`src/rtl/pipelined_decode_unit.sv`:
```
// pipelined_decode_unit: ID stage of the 16-bit MISC-V pipeline.
// Owns the IF/ID register, the 8-entry register file, immediate generation,
// decode-time branch/jump resolution, hazard detection and the ID/EX register.
//
// Ports:
//   clk, reset          rising-edge clock, asynchronous active-low reset
//   if_*                fetched instruction (valid, pc, pc+2, ir)
//   ex_stall            downstream hold: both pipeline registers freeze
//   wb_*                register-file write port (write-first on read)
//   exmem_*             EX/MEM producer info for forwarding and hazards
//   id_stall            fetch must hold its PC and if_* values
//   redirect_valid/pc   taken branch/jump resolved in decode this cycle
//   idex_*              ID/EX register contents
module pipelined_decode_unit #(
    parameter int unsigned XLEN   = 16,
    parameter bit          FWD_EN = 1'b1
) (
    input  logic            clk,
    input  logic            reset,
    input  logic            if_valid,
    input  logic [XLEN-1:0] if_pc,
    input  logic [XLEN-1:0] if_pcp2,
    input  logic [15:0]     if_ir,
    input  logic            ex_stall,
    input  logic            wb_we,
    input  logic [2:0]      wb_rd,
    input  logic [XLEN-1:0] wb_data,
    input  logic            exmem_regwrite,
    input  logic            exmem_memread,
    input  logic [2:0]      exmem_rd,
    input  logic [XLEN-1:0] exmem_data,
    output logic            id_stall,
    output logic            redirect_valid,
    output logic [XLEN-1:0] redirect_pc,
    output logic            idex_valid,
    output logic [XLEN-1:0] idex_pc,
    output logic [XLEN-1:0] idex_pcp2,
    output logic [XLEN-1:0] idex_rs1_val,
    output logic [XLEN-1:0] idex_rs2_val,
    output logic [XLEN-1:0] idex_imm,
    output logic [2:0]      idex_rs1,
    output logic [2:0]      idex_rs2,
    output logic [2:0]      idex_rd,
    output logic [2:0]      idex_aluop,
    output logic            idex_alusrc,
    output logic            idex_memread,
    output logic            idex_memwrite,
    output logic            idex_regwrite
);

    localparam int unsigned NREGS = 8;

    localparam logic [2:0] OP_R    = 3'd0;
    localparam logic [2:0] OP_I    = 3'd1;
    localparam logic [2:0] OP_LW   = 3'd2;
    localparam logic [2:0] OP_SW   = 3'd3;
    localparam logic [2:0] OP_BEQ  = 3'd4;
    localparam logic [2:0] OP_BNE  = 3'd5;
    localparam logic [2:0] OP_JAL  = 3'd6;
    localparam logic [2:0] OP_JALR = 3'd7;

    typedef struct packed {
        logic            valid;
        logic [XLEN-1:0] pc;
        logic [XLEN-1:0] pcp2;
        logic [XLEN-1:0] rs1_val;
        logic [XLEN-1:0] rs2_val;
        logic [XLEN-1:0] imm;
        logic [2:0]      rs1;
        logic [2:0]      rs2;
        logic [2:0]      rd;
        logic [2:0]      aluop;
        logic            alusrc;
        logic            memread;
        logic            memwrite;
        logic            regwrite;
    } idex_t;

    // IF/ID register
    logic            ifid_valid;
    logic [XLEN-1:0] ifid_pc;
    logic [XLEN-1:0] ifid_pcp2;
    logic [15:0]     ifid_ir;

    idex_t idex_q;
    idex_t idex_d;

    logic [XLEN-1:0] rf [NREGS];

    // Instruction fields
    logic [2:0] opcode;
    logic [2:0] f_rd;
    logic [2:0] f_rs1;
    logic [2:0] f_rs2;
    assign opcode = ifid_ir[2:0];
    assign f_rd   = ifid_ir[5:3];
    assign f_rs1  = ifid_ir[8:6];
    assign f_rs2  = ifid_ir[11:9];

    // Immediates, sign-extended to XLEN
    logic [XLEN-1:0] imm_i;
    logic [XLEN-1:0] imm_s;
    logic [XLEN-1:0] imm_j;
    assign imm_i = {{(XLEN-7){ifid_ir[15]}}, ifid_ir[15:9]};
    assign imm_s = {{(XLEN-7){ifid_ir[15]}}, ifid_ir[15:12], ifid_ir[5:3]};
    assign imm_j = {{(XLEN-10){ifid_ir[15]}}, ifid_ir[15:6]};

    // Which sources the instruction really reads; JAL reads none
    logic use_rs1;
    logic use_rs2;
    logic is_brj;
    assign use_rs1 = (opcode != OP_JAL);
    assign use_rs2 = (opcode == OP_R) || (opcode == OP_SW) ||
                     (opcode == OP_BEQ) || (opcode == OP_BNE);
    assign is_brj  = (opcode == OP_BEQ) || (opcode == OP_BNE) || (opcode == OP_JALR);

    // Register-file read with write-first bypass; r0 is hardwired to zero
    logic [XLEN-1:0] rs1_rf;
    logic [XLEN-1:0] rs2_rf;
    always_comb begin
        rs1_rf = '0;
        rs2_rf = '0;
        if (f_rs1 != 3'd0) begin
            rs1_rf = (wb_we && (wb_rd == f_rs1)) ? wb_data : rf[f_rs1];
        end
        if (f_rs2 != 3'd0) begin
            rs2_rf = (wb_we && (wb_rd == f_rs2)) ? wb_data : rf[f_rs2];
        end
    end

    // Decode-time operands for compare/JALR: an ALU result in EX/MEM wins
    logic            exmem_fwd_ok;
    logic [XLEN-1:0] rs1_op;
    logic [XLEN-1:0] rs2_op;
    assign exmem_fwd_ok = FWD_EN && exmem_regwrite && !exmem_memread && (exmem_rd != 3'd0);
    assign rs1_op = (exmem_fwd_ok && (exmem_rd == f_rs1)) ? exmem_data : rs1_rf;
    assign rs2_op = (exmem_fwd_ok && (exmem_rd == f_rs2)) ? exmem_data : rs2_rf;

    function automatic logic src_hit(input logic [2:0] prod_rd, input logic [2:0] src,
                                     input logic used);
        return used && (prod_rd != 3'd0) && (prod_rd == src);
    endfunction

    // Hazard detection
    logic hit_idex;
    logic hit_exmem;
    logic hazard;
    assign hit_idex  = src_hit(idex_q.rd, f_rs1, use_rs1) || src_hit(idex_q.rd, f_rs2, use_rs2);
    assign hit_exmem = src_hit(exmem_rd, f_rs1, use_rs1) || src_hit(exmem_rd, f_rs2, use_rs2);
    assign hazard = ifid_valid && (
                        (idex_q.memread && hit_idex) ||
                        (is_brj && idex_q.regwrite && hit_idex) ||
                        (is_brj && exmem_memread && hit_exmem) ||
                        (!FWD_EN && ((idex_q.regwrite && hit_idex) ||
                                     (exmem_regwrite && hit_exmem))));

    // Branch/jump resolution
    logic            taken;
    logic [XLEN-1:0] target;
    always_comb begin
        taken  = 1'b0;
        target = ifid_pc + imm_s;
        case (opcode)
            OP_BEQ:  taken = (rs1_op == rs2_op);
            OP_BNE:  taken = (rs1_op != rs2_op);
            OP_JAL: begin
                taken  = 1'b1;
                target = ifid_pc + imm_j;
            end
            OP_JALR: begin
                taken  = 1'b1;
                target = rs1_op + imm_i;
            end
            default: ;
        endcase
    end

    assign redirect_valid = ifid_valid && taken && !hazard && !ex_stall;
    assign redirect_pc    = target;
    // Gated by reset so an ex_stall held during reset does not leak out
    assign id_stall       = reset && (ex_stall || hazard);

    // Next ID/EX contents; bubbles are all-zero
    always_comb begin
        idex_d = '0;
        if (ifid_valid && !hazard) begin
            idex_d.valid   = 1'b1;
            idex_d.pc      = ifid_pc;
            idex_d.pcp2    = ifid_pcp2;
            idex_d.rs1_val = rs1_rf;
            idex_d.rs2_val = rs2_rf;
            idex_d.rs1     = f_rs1;
            idex_d.rs2     = f_rs2;
            idex_d.rd      = f_rd;
            case (opcode)
                OP_R: begin
                    idex_d.aluop    = ifid_ir[14:12];
                    idex_d.regwrite = 1'b1;
                end
                OP_I, OP_LW: begin
                    idex_d.imm      = imm_i;
                    idex_d.alusrc   = 1'b1;
                    idex_d.regwrite = 1'b1;
                    idex_d.memread  = (opcode == OP_LW);
                end
                OP_SW: begin
                    idex_d.imm      = imm_s;
                    idex_d.alusrc   = 1'b1;
                    idex_d.memwrite = 1'b1;
                end
                OP_BEQ, OP_BNE: idex_d.imm = imm_s;
                OP_JAL: begin
                    idex_d.imm      = imm_j;
                    idex_d.aluop    = 3'b111;
                    idex_d.regwrite = 1'b1;
                end
                default: begin
                    idex_d.imm      = imm_i;
                    idex_d.aluop    = 3'b111;
                    idex_d.regwrite = 1'b1;
                end
            endcase
        end
    end

    // Pipeline registers: ex_stall freezes both; a hazard freezes IF/ID only
    always_ff @(posedge clk or negedge reset) begin
        if (!reset) begin
            ifid_valid <= 1'b0;
            ifid_pc    <= '0;
            ifid_pcp2  <= '0;
            ifid_ir    <= '0;
            idex_q     <= '0;
        end else if (!ex_stall) begin
            idex_q <= idex_d;
            if (!hazard) begin
                // A taken redirect squashes the wrong-path fetch
                ifid_valid <= if_valid && !redirect_valid;
                ifid_pc    <= if_pc;
                ifid_pcp2  <= if_pcp2;
                ifid_ir    <= if_ir;
            end
        end
    end

    // Register file write port
    always_ff @(posedge clk or negedge reset) begin
        if (!reset) begin
            for (int i = 0; i < int'(NREGS); i++) begin
                rf[i] <= '0;
            end
        end else if (wb_we && (wb_rd != 3'd0)) begin
            rf[wb_rd] <= wb_data;
        end
    end

    assign idex_valid    = idex_q.valid;
    assign idex_pc       = idex_q.pc;
    assign idex_pcp2     = idex_q.pcp2;
    assign idex_rs1_val  = idex_q.rs1_val;
    assign idex_rs2_val  = idex_q.rs2_val;
    assign idex_imm      = idex_q.imm;
    assign idex_rs1      = idex_q.rs1;
    assign idex_rs2      = idex_q.rs2;
    assign idex_rd       = idex_q.rd;
    assign idex_aluop    = idex_q.aluop;
    assign idex_alusrc   = idex_q.alusrc;
    assign idex_memread  = idex_q.memread;
    assign idex_memwrite = idex_q.memwrite;
    assign idex_regwrite = idex_q.regwrite;

endmodule
```
`config.mk`:
```
export PLATFORM = asap7
export DESIGN_NAME = pipelined_decode_unit
export DESIGN_NICKNAME = d
export VERILOG_FILES = /design/src/rtl/pipelined_decode_unit.sv
export SDC_FILE = /design/constraint.sdc
export NUM_CORES = 1
export LEC_CHECK = 0
export BUFFER_PORTS_ARGS = -buffer_cell BUFx4_ASAP7_75t_R
export CORE_MARGIN = 1
export CORE_UTILIZATION = 45
export CORNER = TC
export DETAILED_ROUTE_END_ITERATION = 16
export PLACE_DENSITY_LB_ADDON = 0.12
export SLEW_MARGIN = 20
export SYNTH_ARGS = -nofsm -noshare
export SYNTH_HDL_FRONTEND = slang
export SYNTH_SLANG_ARGS = --single-unit
```
`constraint.sdc`:
```
# times in ps, capacitances in fF
create_clock -name clk -period 930 [get_ports clk]
set_clock_uncertainty 15 [all_clocks]
set_input_delay 93 -clock clk [delete_from_list [all_inputs] [get_ports clk]]
set_output_delay 93 -clock clk [all_outputs]
set_load 10 [all_outputs]
```
======== Word-level counts from Yosys, hierarchy flattened ========
Cells that the tools add are included.
operators by class
  div/mod/pow operators ................... 0
  eq/ne operators ......................... 16
  multipliers ............................. 0
  bitwise operators ....................... 5
  order comparisons ....................... 4
  $add $sub $neg .......................... 3
  reduce and logical (&&, ||, !) cells .... 54
  shift-type cells ........................ 0
  mux-type cells .......................... 24
operators with widths
  operator                                                                       count
  16-bit two-way mux                                                             11
  128-bit bitwise mux                                                            1
  97-bit two-way mux                                                             1
  16-bit binary-select mux with 3-bit select                                     2
  16-bit adder                                                                   3
  16-bit demux with 3-bit select                                                 1
  16-bit one-hot mux with 3 select lines                                         1
  16-bit one-hot mux with 2 select lines                                         1
  1-bit logical AND                                                              28
  3-bit equality test                                                            6
  16-bit equality test                                                           1
  16-bit != test                                                                 1
  3-bit nonzero test                                                             5
  3-bit equality test (second input constant)                                    4
  4-bit greater-or-equal comparator (second input constant)                      3
  3-bit inverter with 4-bit output                                               3
  1-bit logical OR                                                               10
  3-bit by 2-bit equality test with 1-bit output (second input constant)         2
  3-bit one-hot mux with 2 select lines                                          1
  3-bit OR reduction                                                             2
  5-bit OR reduction                                                             1
  1-bit logical NOT                                                              4
  4-bit by 1-bit less-than comparator with 1-bit output (second input constant)  1
  1-bit two-way mux                                                              4
  7 further kinds                                                                9
word-level totals
  output and inout port bits .............. 115
  memories ................................ 0
  bits in latches ......................... 0
  ROM bits ................................ 0
  bits in registers ....................... 274
  RAM bits ................................ 0

======== Longest topological paths before layout ========
Gate-level depths: netlist of run 1.
  depth in word-level cells ............... 16
  gate-level depth with buffers ........... 21
  depth with buffers taken out ............ 18

======== Worst setup path before layout of run 1 ========
Ideal clock, no wire load.
  kind .................................... input port to output port
  from .................................... input wb_rd[2]
  to ...................................... output redirect_pc[10]
  path buffers ............................ 2
  stages on the path ...................... 19
  slack ................................... 150.2 ps
  arrival ................................. 671.8 ps
  cell sequence ........................... BUFx2 -> XNOR2x2 -> OR4x1 -> OA211x2 -> BUFx3 -> AOI221x1 -> NOR2x1 -> FAx1 -> INVx1 -> AO21x1 -> AO221x1 -> AO32x1 -> AOI21x1 -> OA21x2 -> OA21x2 -> OA21x2 -> XNOR2x1 -> AO21x1 -> XNOR2x2
on the way
  word-level cells in the longest chain between the ends .. 7
RTL lines
  what                                    line  RTL
  start, declared                         26    input logic [2:0] wb_rd,
  3-bit equality test                     124   rs1_rf = (wb_we && (wb_rd == f_rs1)) ? wb_data : rf[f_rs1];
  1-bit logical AND                       124
  16-bit two-way mux                      124
  16-bit two-way mux                      123   if (f_rs1 != 3'd0) begin
  16-bit two-way mux                      136   assign rs1_op = (exmem_fwd_ok && (exmem_rd == f_rs1)) ? exmem_data : rs1_rf;
  16-bit adder                            172   target = rs1_op + imm_i;
  16-bit one-hot mux with 2 select lines  163   case (opcode)
  end, declared                           34    output logic [XLEN-1:0] redirect_pc,
Every way passes these cells.

======== Final worst setup path of run 1 ========
  from .................................... register ifid_ir[8]
  to ...................................... output redirect_pc[10]
on the way
  word-level cells in the longest chain between the ends .. 9
RTL lines
  what                                                    line  RTL
  start, declared                                         83    logic [15:0] ifid_ir;
  start signal, assigned                                  241   ifid_ir <= if_ir;
  3-bit inverter with 4-bit output (implied by the code)  124
  16-bit binary-select mux with 3-bit select              124
  16-bit two-way mux (implied by the code) (2 in series)  124
  16-bit two-way mux                                      124
  16-bit two-way mux                                      123
  16-bit two-way mux                                      136
  16-bit adder                                            172
  16-bit one-hot mux with 2 select lines *                163
Every way passes the cells marked *; elsewhere a longest branch is shown, timed or not. The select of a mux whose other input is x is not followed.

==> flow_summary.yaml, run 1 <==
clock_tree:
  cts_root_buf: "BUFx8"
  cts_buffer_depth: 3
  cts_tree: "built"
  cts_sinks: 252
  htree_levels: 1
  cts_buffers: 17
  clk_pin_slew_worst_paths_ps: 22
  clock_latency_ps: 90
worst_setup_path:
  worst_path_max_delay_cell: "DFFASRHQNx1"
  start_kind: "flop"
  r2r_end: "ifid_valid"
  path_common_cell: "OA21x2"
  cpPeakStageDelay_ps: 73
  worst_r2r_path_depth: 11
  r2r_start: "ifid_ir[9]"
  arrival_ps: 787
  crit_type: "flop to output pin"
  endpoint_kind: "output pin"
  crit_path_max_fanout: 23
  path_cells: "BUFx3 -> INVx2 -> OR3x1 -> BUFx3 -> AND4x1 -> AOI221x1 -> NOR2x1 -> FAx1 -> INVx1 -> AO21x1 -> AO221x1 -> AO32x1 -> AOI21x1 -> OA21x2 -> OA21x2 -> OA21x2 -> XNOR2x1 -> AO21x1 -> XNOR2x2 -> BUFx4"
  cp-startpoint: "ifid_ir[8]"
  worstPathRequired_ps: 822
  rrSetupSlack_ps: 264
worst_hold_path:
  holdCritStartpoint: "if_pcp2[2]"
  hp-class: "primary input to flop"
  hold_end: "ifid_pcp2[2]"
  hold_path_depth: 2
placement:
  numPortBuffers: 207
  place.gp.congestion: 0.606
  dpl_worst_slack_ps: 89.3
  dpl.hpwl_microns: 4900
  place_inst: 2314
synthesis:
  ys.flop_type: "DFFASRHQNx1"
  netlist_instances: 1823
  yosys.area.top_type_share_pct: 38.8
  ys.warnings.count: 1
  synth_area_leaders: "DFFASRHQNx1 (39%), AO21x1 (7.9%), NOR2x1 (5.8%)"
  synth_top_area_cell: "DFFASRHQNx1"
  synth.distinct_cells: 48
  yosysSeqAreaShare_pct: 38.8
  ys_ff_latch: 252
  async_reset_ff_share_pct: 100
  ys_top_cells_by_count: "DFFASRHQNx1 (252), AO21x1 (223), INVx1 (178), NOR2x1 (163), BUFx2 (144)"
  synth.cell_area_sq_um: 246
  synth_most_common_cell: "DFFASRHQNx1"
  syn_avg_cell_area_sq_um: 0.135
finish:
  diodes: 0
  fin_cells: 2357
  final_nets: 2272
  areaGrowthSynthToFinish_pct: 14.7
  drive_above_1_share_pct: 29.5
pwr:
  vdd_drop_max_v: 0.00169
  p_leak_nw: 194
  power.total_mw: 1.64
  power_density_mw_per_mm2: 5800
global_route:
  track_usage_pct: 12.1
  grt_pass1_vias: 16427
  grt_pass1_wl_microns: 9810
  overflow: 0
  grt_max_degree: 135
sta:
  fin_tns_setup_ps: 0
  fin_crit_sh_pct: 96.2
  drv_slew: 0
  worstMarginPinSlew_ps: 230
  finalCriticalPeriod_ps: 895
  fmax_mhz: 1120
  hold_viol_final: 0
  rsz0062_at_grt: "no"
  maxSlewHeadroom_pct: 28.2
  fin_ws_ps: 35.4
  setup_viol: 0
floorplan:
  die_h_microns: 25.4
  core_area_sq_um: 542
  die_x_microns: 25.4
  pin_count: 208
  die_area_sq_um: 645
  row_count: 86
  start_util_pct: 45.5
job:
  drv_cap: 0
route:
  drtAntennaViolNets: 0
  routed_wl_microns: 6650
  vias_per_cell: 7.98
  drc_errors: 0
  vias: 18817
  dr.pass1.iters: 4
  routedWlPerCell_microns: 2.82
  drt_iter0_markers: 547
status:
  status: "completed"
-- worst max path at each step --
stage | endpoint | slack (ps) | depth (start not counted)
2_1_floorplan | redirect_pc[10] | 150 | 19
3_5_place_dp | redirect_pc[15] | 89 | 19
3_3_place_gp | redirect_pc[15] | 97 | 19
5_1_grt | redirect_pc[15] | 9 | 19
6_report | redirect_pc[10] | 35 | 20
4_1_cts | redirect_pc[15] | 12 | 19
-- report_power, final --
group | total [mW] | switching (mW) | internal [mW]
clock network | 0.256 | 0.124 | 0.133
registers | 0.422 | 0.0686 | 0.353
logic | 0.961 | 0.534 | 0.427
-- kinds of logic after synthesis --
group | Yosys count | share of synthesized area (%)
AOI/OAI and AO/OA | 589 | 26.9
xor gates and xnor gates | 76 | 5.00
adders and majority gates | 7 | 0.491
buffers and inverters | 354 | 8.69
DFF | 252 | 38.8
other | 1 | 0.0178
and+or+nand+nor | 544 | 20.1
-- sequential cells by signal, summed over array words and instances (netlist names) --
register and flops:
idex_rs1 3, idex_imm 10, idex_rs2_val 16, rf 112
idex_aluop 3, idex_alusrc 1, idex_rd 3, idex_rs1_val 16
ifid_pcp2 16, idex_pcp2 16, idex_pc 16, idex_memread 1
ifid_ir 16, idex_rs2 3, idex_memwrite 1, idex_valid 1
idex_regwrite 1, ifid_valid 1, ifid_pc 16
-- timing repair --
item | in CTS | in global routing
hold buffers | 1 | 1
setup endpoints to repair | 1 | 3
setup buffers | 0 | 8
gates resized for setup | 1 | 2
endpoints found under the hold margin | 35 | 1
-- through the flow --
| step | hold WS, ps | area (sq um) | util [%] |
|---|---|---|---|
| after floorplan | 40.1 | 257 | - |
| after global placement | 42.2 | 273 | 50.5 |
| after detailed placement | 42.5 | 273 | 50.5 |
| after CTS | 4.58 | 280 | 51.7 |
| after global routing | 10.2 | 282 | 52.1 |
| final | 14.6 | 282 | 52.1 |
-- area by class of cell --
cell class                 count  area (sq um)
fill                        2823           259
multi-input combinational   1216           129
sequential                   252          95.5
timing repair buffer         257          26.9
tie                          252          11.0
inverter                     179          7.87
clock buffer                  21          5.67
tap                          172          5.02
clock inverter                 8         0.948
-- per-layer routing --
metal | GRT usage (%) | wire [microns] | vias to the layer above
M3 | 25.4 | 3340 | 1205
M5 | 3.07 | 289 | 2
M7 | 0 | 0 | -
M2 | 28.0 | 2430 | 10683
M6 | 0 | 5 | 0
M1 | - | - | 6712
M4 | 2.32 | 579 | 215
-- critical path, delay by kind of cell (launching register included) --
kind	cells	cell delay, ps
flip-flops	1	73
XOR/XNOR	2	57
AND/OR/NAND/NOR	3	97
adder cells (fa/ha/maj)	1	37
AO/OA/AOI/OAI	9	254
buffers and inverters	5	174
-- layout by cell type (no fill, tap or decap), types with 4 or more instances in the layout --
master / instances
AO32x1: 44
OA22x2: 4
OAI22x1: 46
AOI21x1: 11
OA211x2: 99
INVx1: 176
BUFx6f: 8
FAx1: 4
AO31x2: 12
NAND2x1: 126
XNOR2x1: 7
OR4x1: 19
OR5x1: 7
AND2x2: 60
OA21x2: 63
AO22x1: 28
OR3x1: 58
XOR2x2: 27
BUFx8: 4
AO221x1: 11
NOR3x1: 4
OR2x2: 29
OA222x2: 5
BUFx16f: 14
BUFx3: 37
AND3x1: 41
TIEHIx1: 252
NAND3x1: 7
DFFASRHQNx1: 252
XNOR2x2: 41
AND4x1: 21
AND5x1: 4
AO21x1: 223
NOR2x1: 162
BUFx4: 206
OAI21x1: 27
AOI211x1: 5
(Power assumes the default switching activity.)
==> run 2: changes to the inputs <==
Settings changed: PLACE_DENSITY set to 0.73, PLACE_DENSITY_LB_ADDON 0.12 to not set.
==> run 2 against run 1 <==
Wire length shrank 6.2%; maximum frequency shrank 1.3%; final area shrank 0.51%; sequential share of layout area grew 0.17 points; final cell count shrank 0.25%.
==> flow_summary.yaml, run 2 (synthesized netlist as in run 1, its figures left out) <==
status:
  status: "completed"
finish:
  final_nets: 2267
  fillCellCount: 2746
  drive_above_1_share_pct: 29.3
  largest_register: "rf"
  final_cell_mix: "DFFASRHQNx1 (252), TIEHIx1 (252), AO21x1 (223)"
  seq_area_sq_um: 95.5
  areaGrowthSynthToFinish_pct: 14.1
  multiInputGateArea_sq_um: 129
  largest_reg_flops: 112
  diodes: 0
  design_area_sq_um: 281
clock_tree:
  cts_root_buf: "BUFx8"
  clk_pin_slew_worst_paths_ps: 17
  clock_latency_ps: 88
  cts_tree: "built"
  cts_sinks: 252
  htree_levels: 1
  cts_buffers: 16
  cts_buffer_depth: 3
floorplan:
  die_h_microns: 25.4
  row_count: 86
  pin_count: 208
  die_area_sq_um: 645
  core_area_sq_um: 542
  die_x_microns: 25.4
  start_util_pct: 45.5
global_route:
  grt_max_degree: 114
  grt_use_m2_pct: 27.8
  busiest_layer: "M2"
  grt_use_m3_pct: 22.5
  track_usage_pct: 11.3
  grt_pass1_vias: 16455
  m4_usage_pct: 2.65
  overflow: 0
  grt_pass1_wl_microns: 9360
sta:
  hold_viol_final: 0
  finalCriticalPeriod_ps: 906
  fin_tns_setup_ps: 0
  whs_ps: 3.94
  fin_crit_sh_pct: 97.4
  fmax_mhz: 1100
  drv_slew: 0
  worstMarginPinSlew_ps: 221
  maxSlewHeadroom_pct: 31.0
  setup_viol: 0
worst_setup_path:
  worstPathRequired_ps: 822
  endpoint_kind: "output pin"
  arrival_ps: 798
  crit_type: "flop to output pin"
  crit_path_max_fanout: 86
  start_kind: "flop"
route:
  drt_iter0_markers: 575
  dr.pass1.iters: 4
  vias: 18835
  drc_errors: 0
  vias_per_cell: 8.01
  routed_wl_microns: 6240
  drtAntennaViolNets: 0
  routedWlPerCell_microns: 2.65
placement:
  placed_area_sq_um: 273
  place.gp.congestion: 0.609
  numPortBuffers: 207
  dpl.hpwl_microns: 4630
pwr:
  power_density_mw_per_mm2: 5820
  p_leak_nw: 192
  power.total_mw: 1.64
  vdd_drop_max_v: 0.00181
worst_hold_path:
  hp-class: "primary input to asynchronous set/reset pin"
job:
  drv_cap: 0
==> run 2: layout make-up <==
class	count	share of cell area [%]
Clock buffer	23	2.15
Multi-Input combinational cell	1216	46.1
Tap cell	172	1.78
Sequential cell	252	34.0
Inverter	179	2.80
Tie cell	252	3.92
Clock inverter	4	0.187
Timing Repair Buffer	253	9.09
==> run 2: worst max-delay path, cell delays in order (launching register included) <==
cell	delay, ps
DFFASRHQNx1	85
BUFx8	61
NAND2x1	15
OA211x2	39
OR3x1	30
OA21x2	22
AOI221x1	41
NOR2x1	30
FAx1	40
INVx1	25
AO21x1	26
AO221x1	30
AO32x1	34
AOI21x1	17
OA21x2	29
OA21x2	28
OA21x2	25
XNOR2x1	22
AO21x1	23
XNOR2x2	35
BUFx4	36
==> run 2: per-stage QoR <==
stage	instances	utilization [%]	worst slack, ps
3_3_place_gp	2313	50.5	103
6_report	2351	51.9	23.9
4_1_cts	2341	51.7	13.3
5_1_grt	2351	51.9	-2.38
2_1_floorplan	2074	-	150
3_5_place_dp	2313	50.5	93.3
==> run 2: what timing repair did <==
| action | 4_1_cts | 5_1_grt |
|---|---|---|
| hold buffers | 1 | 0 |
| cloned | 0 | 0 |
| hold endpoints to repair | 41 | 0 |
| pin swaps | 0 | 0 |
| setup buffers | 0 | 10 |
| endpoints found under the setup margin | 1 | 3 |
| resized for setup | 1 | 3 |
==> run 2: layer usage <==
| metal | vias up | part of all wire (%) | routed length [microns] |
|---|---|---|---|
| M1 | 6697 | - | - |
| M2 | 10515 | 36 | 2230 |
| M3 | 1430 | 48 | 2970 |
| M4 | 193 | 13 | 824 |
| M5 | 0 | 3.4 | 212 |
| M6 | 0 | 0 | 0 |
| M7 | - | 0 | 0 |
==> run 2: worst paths after layout <==
path	slack [ps]	start	to	cells after the start
min in group clk	17	if_pcp2[15]	ifid_pcp2[15]	2
max in group asynchronous	680	reset	rf[37]	4
min	4	reset	idex_rs1_val[0]	2
max reg2reg	245	ifid_ir[10]	ifid_pcp2[11]	11
max	24	ifid_ir[7]	redirect_pc[10]	20
min reg2reg	40	ifid_pcp2[3]	idex_pcp2[3]	1
==> run 2: power by group <==
part | switching (mW) | leakage (nW) | internal, mW
sequential | 0.0684 | 41.9 | 0.353
clock | 0.121 | 10.1 | 0.140
combinational | 0.529 | 140 | 0.425
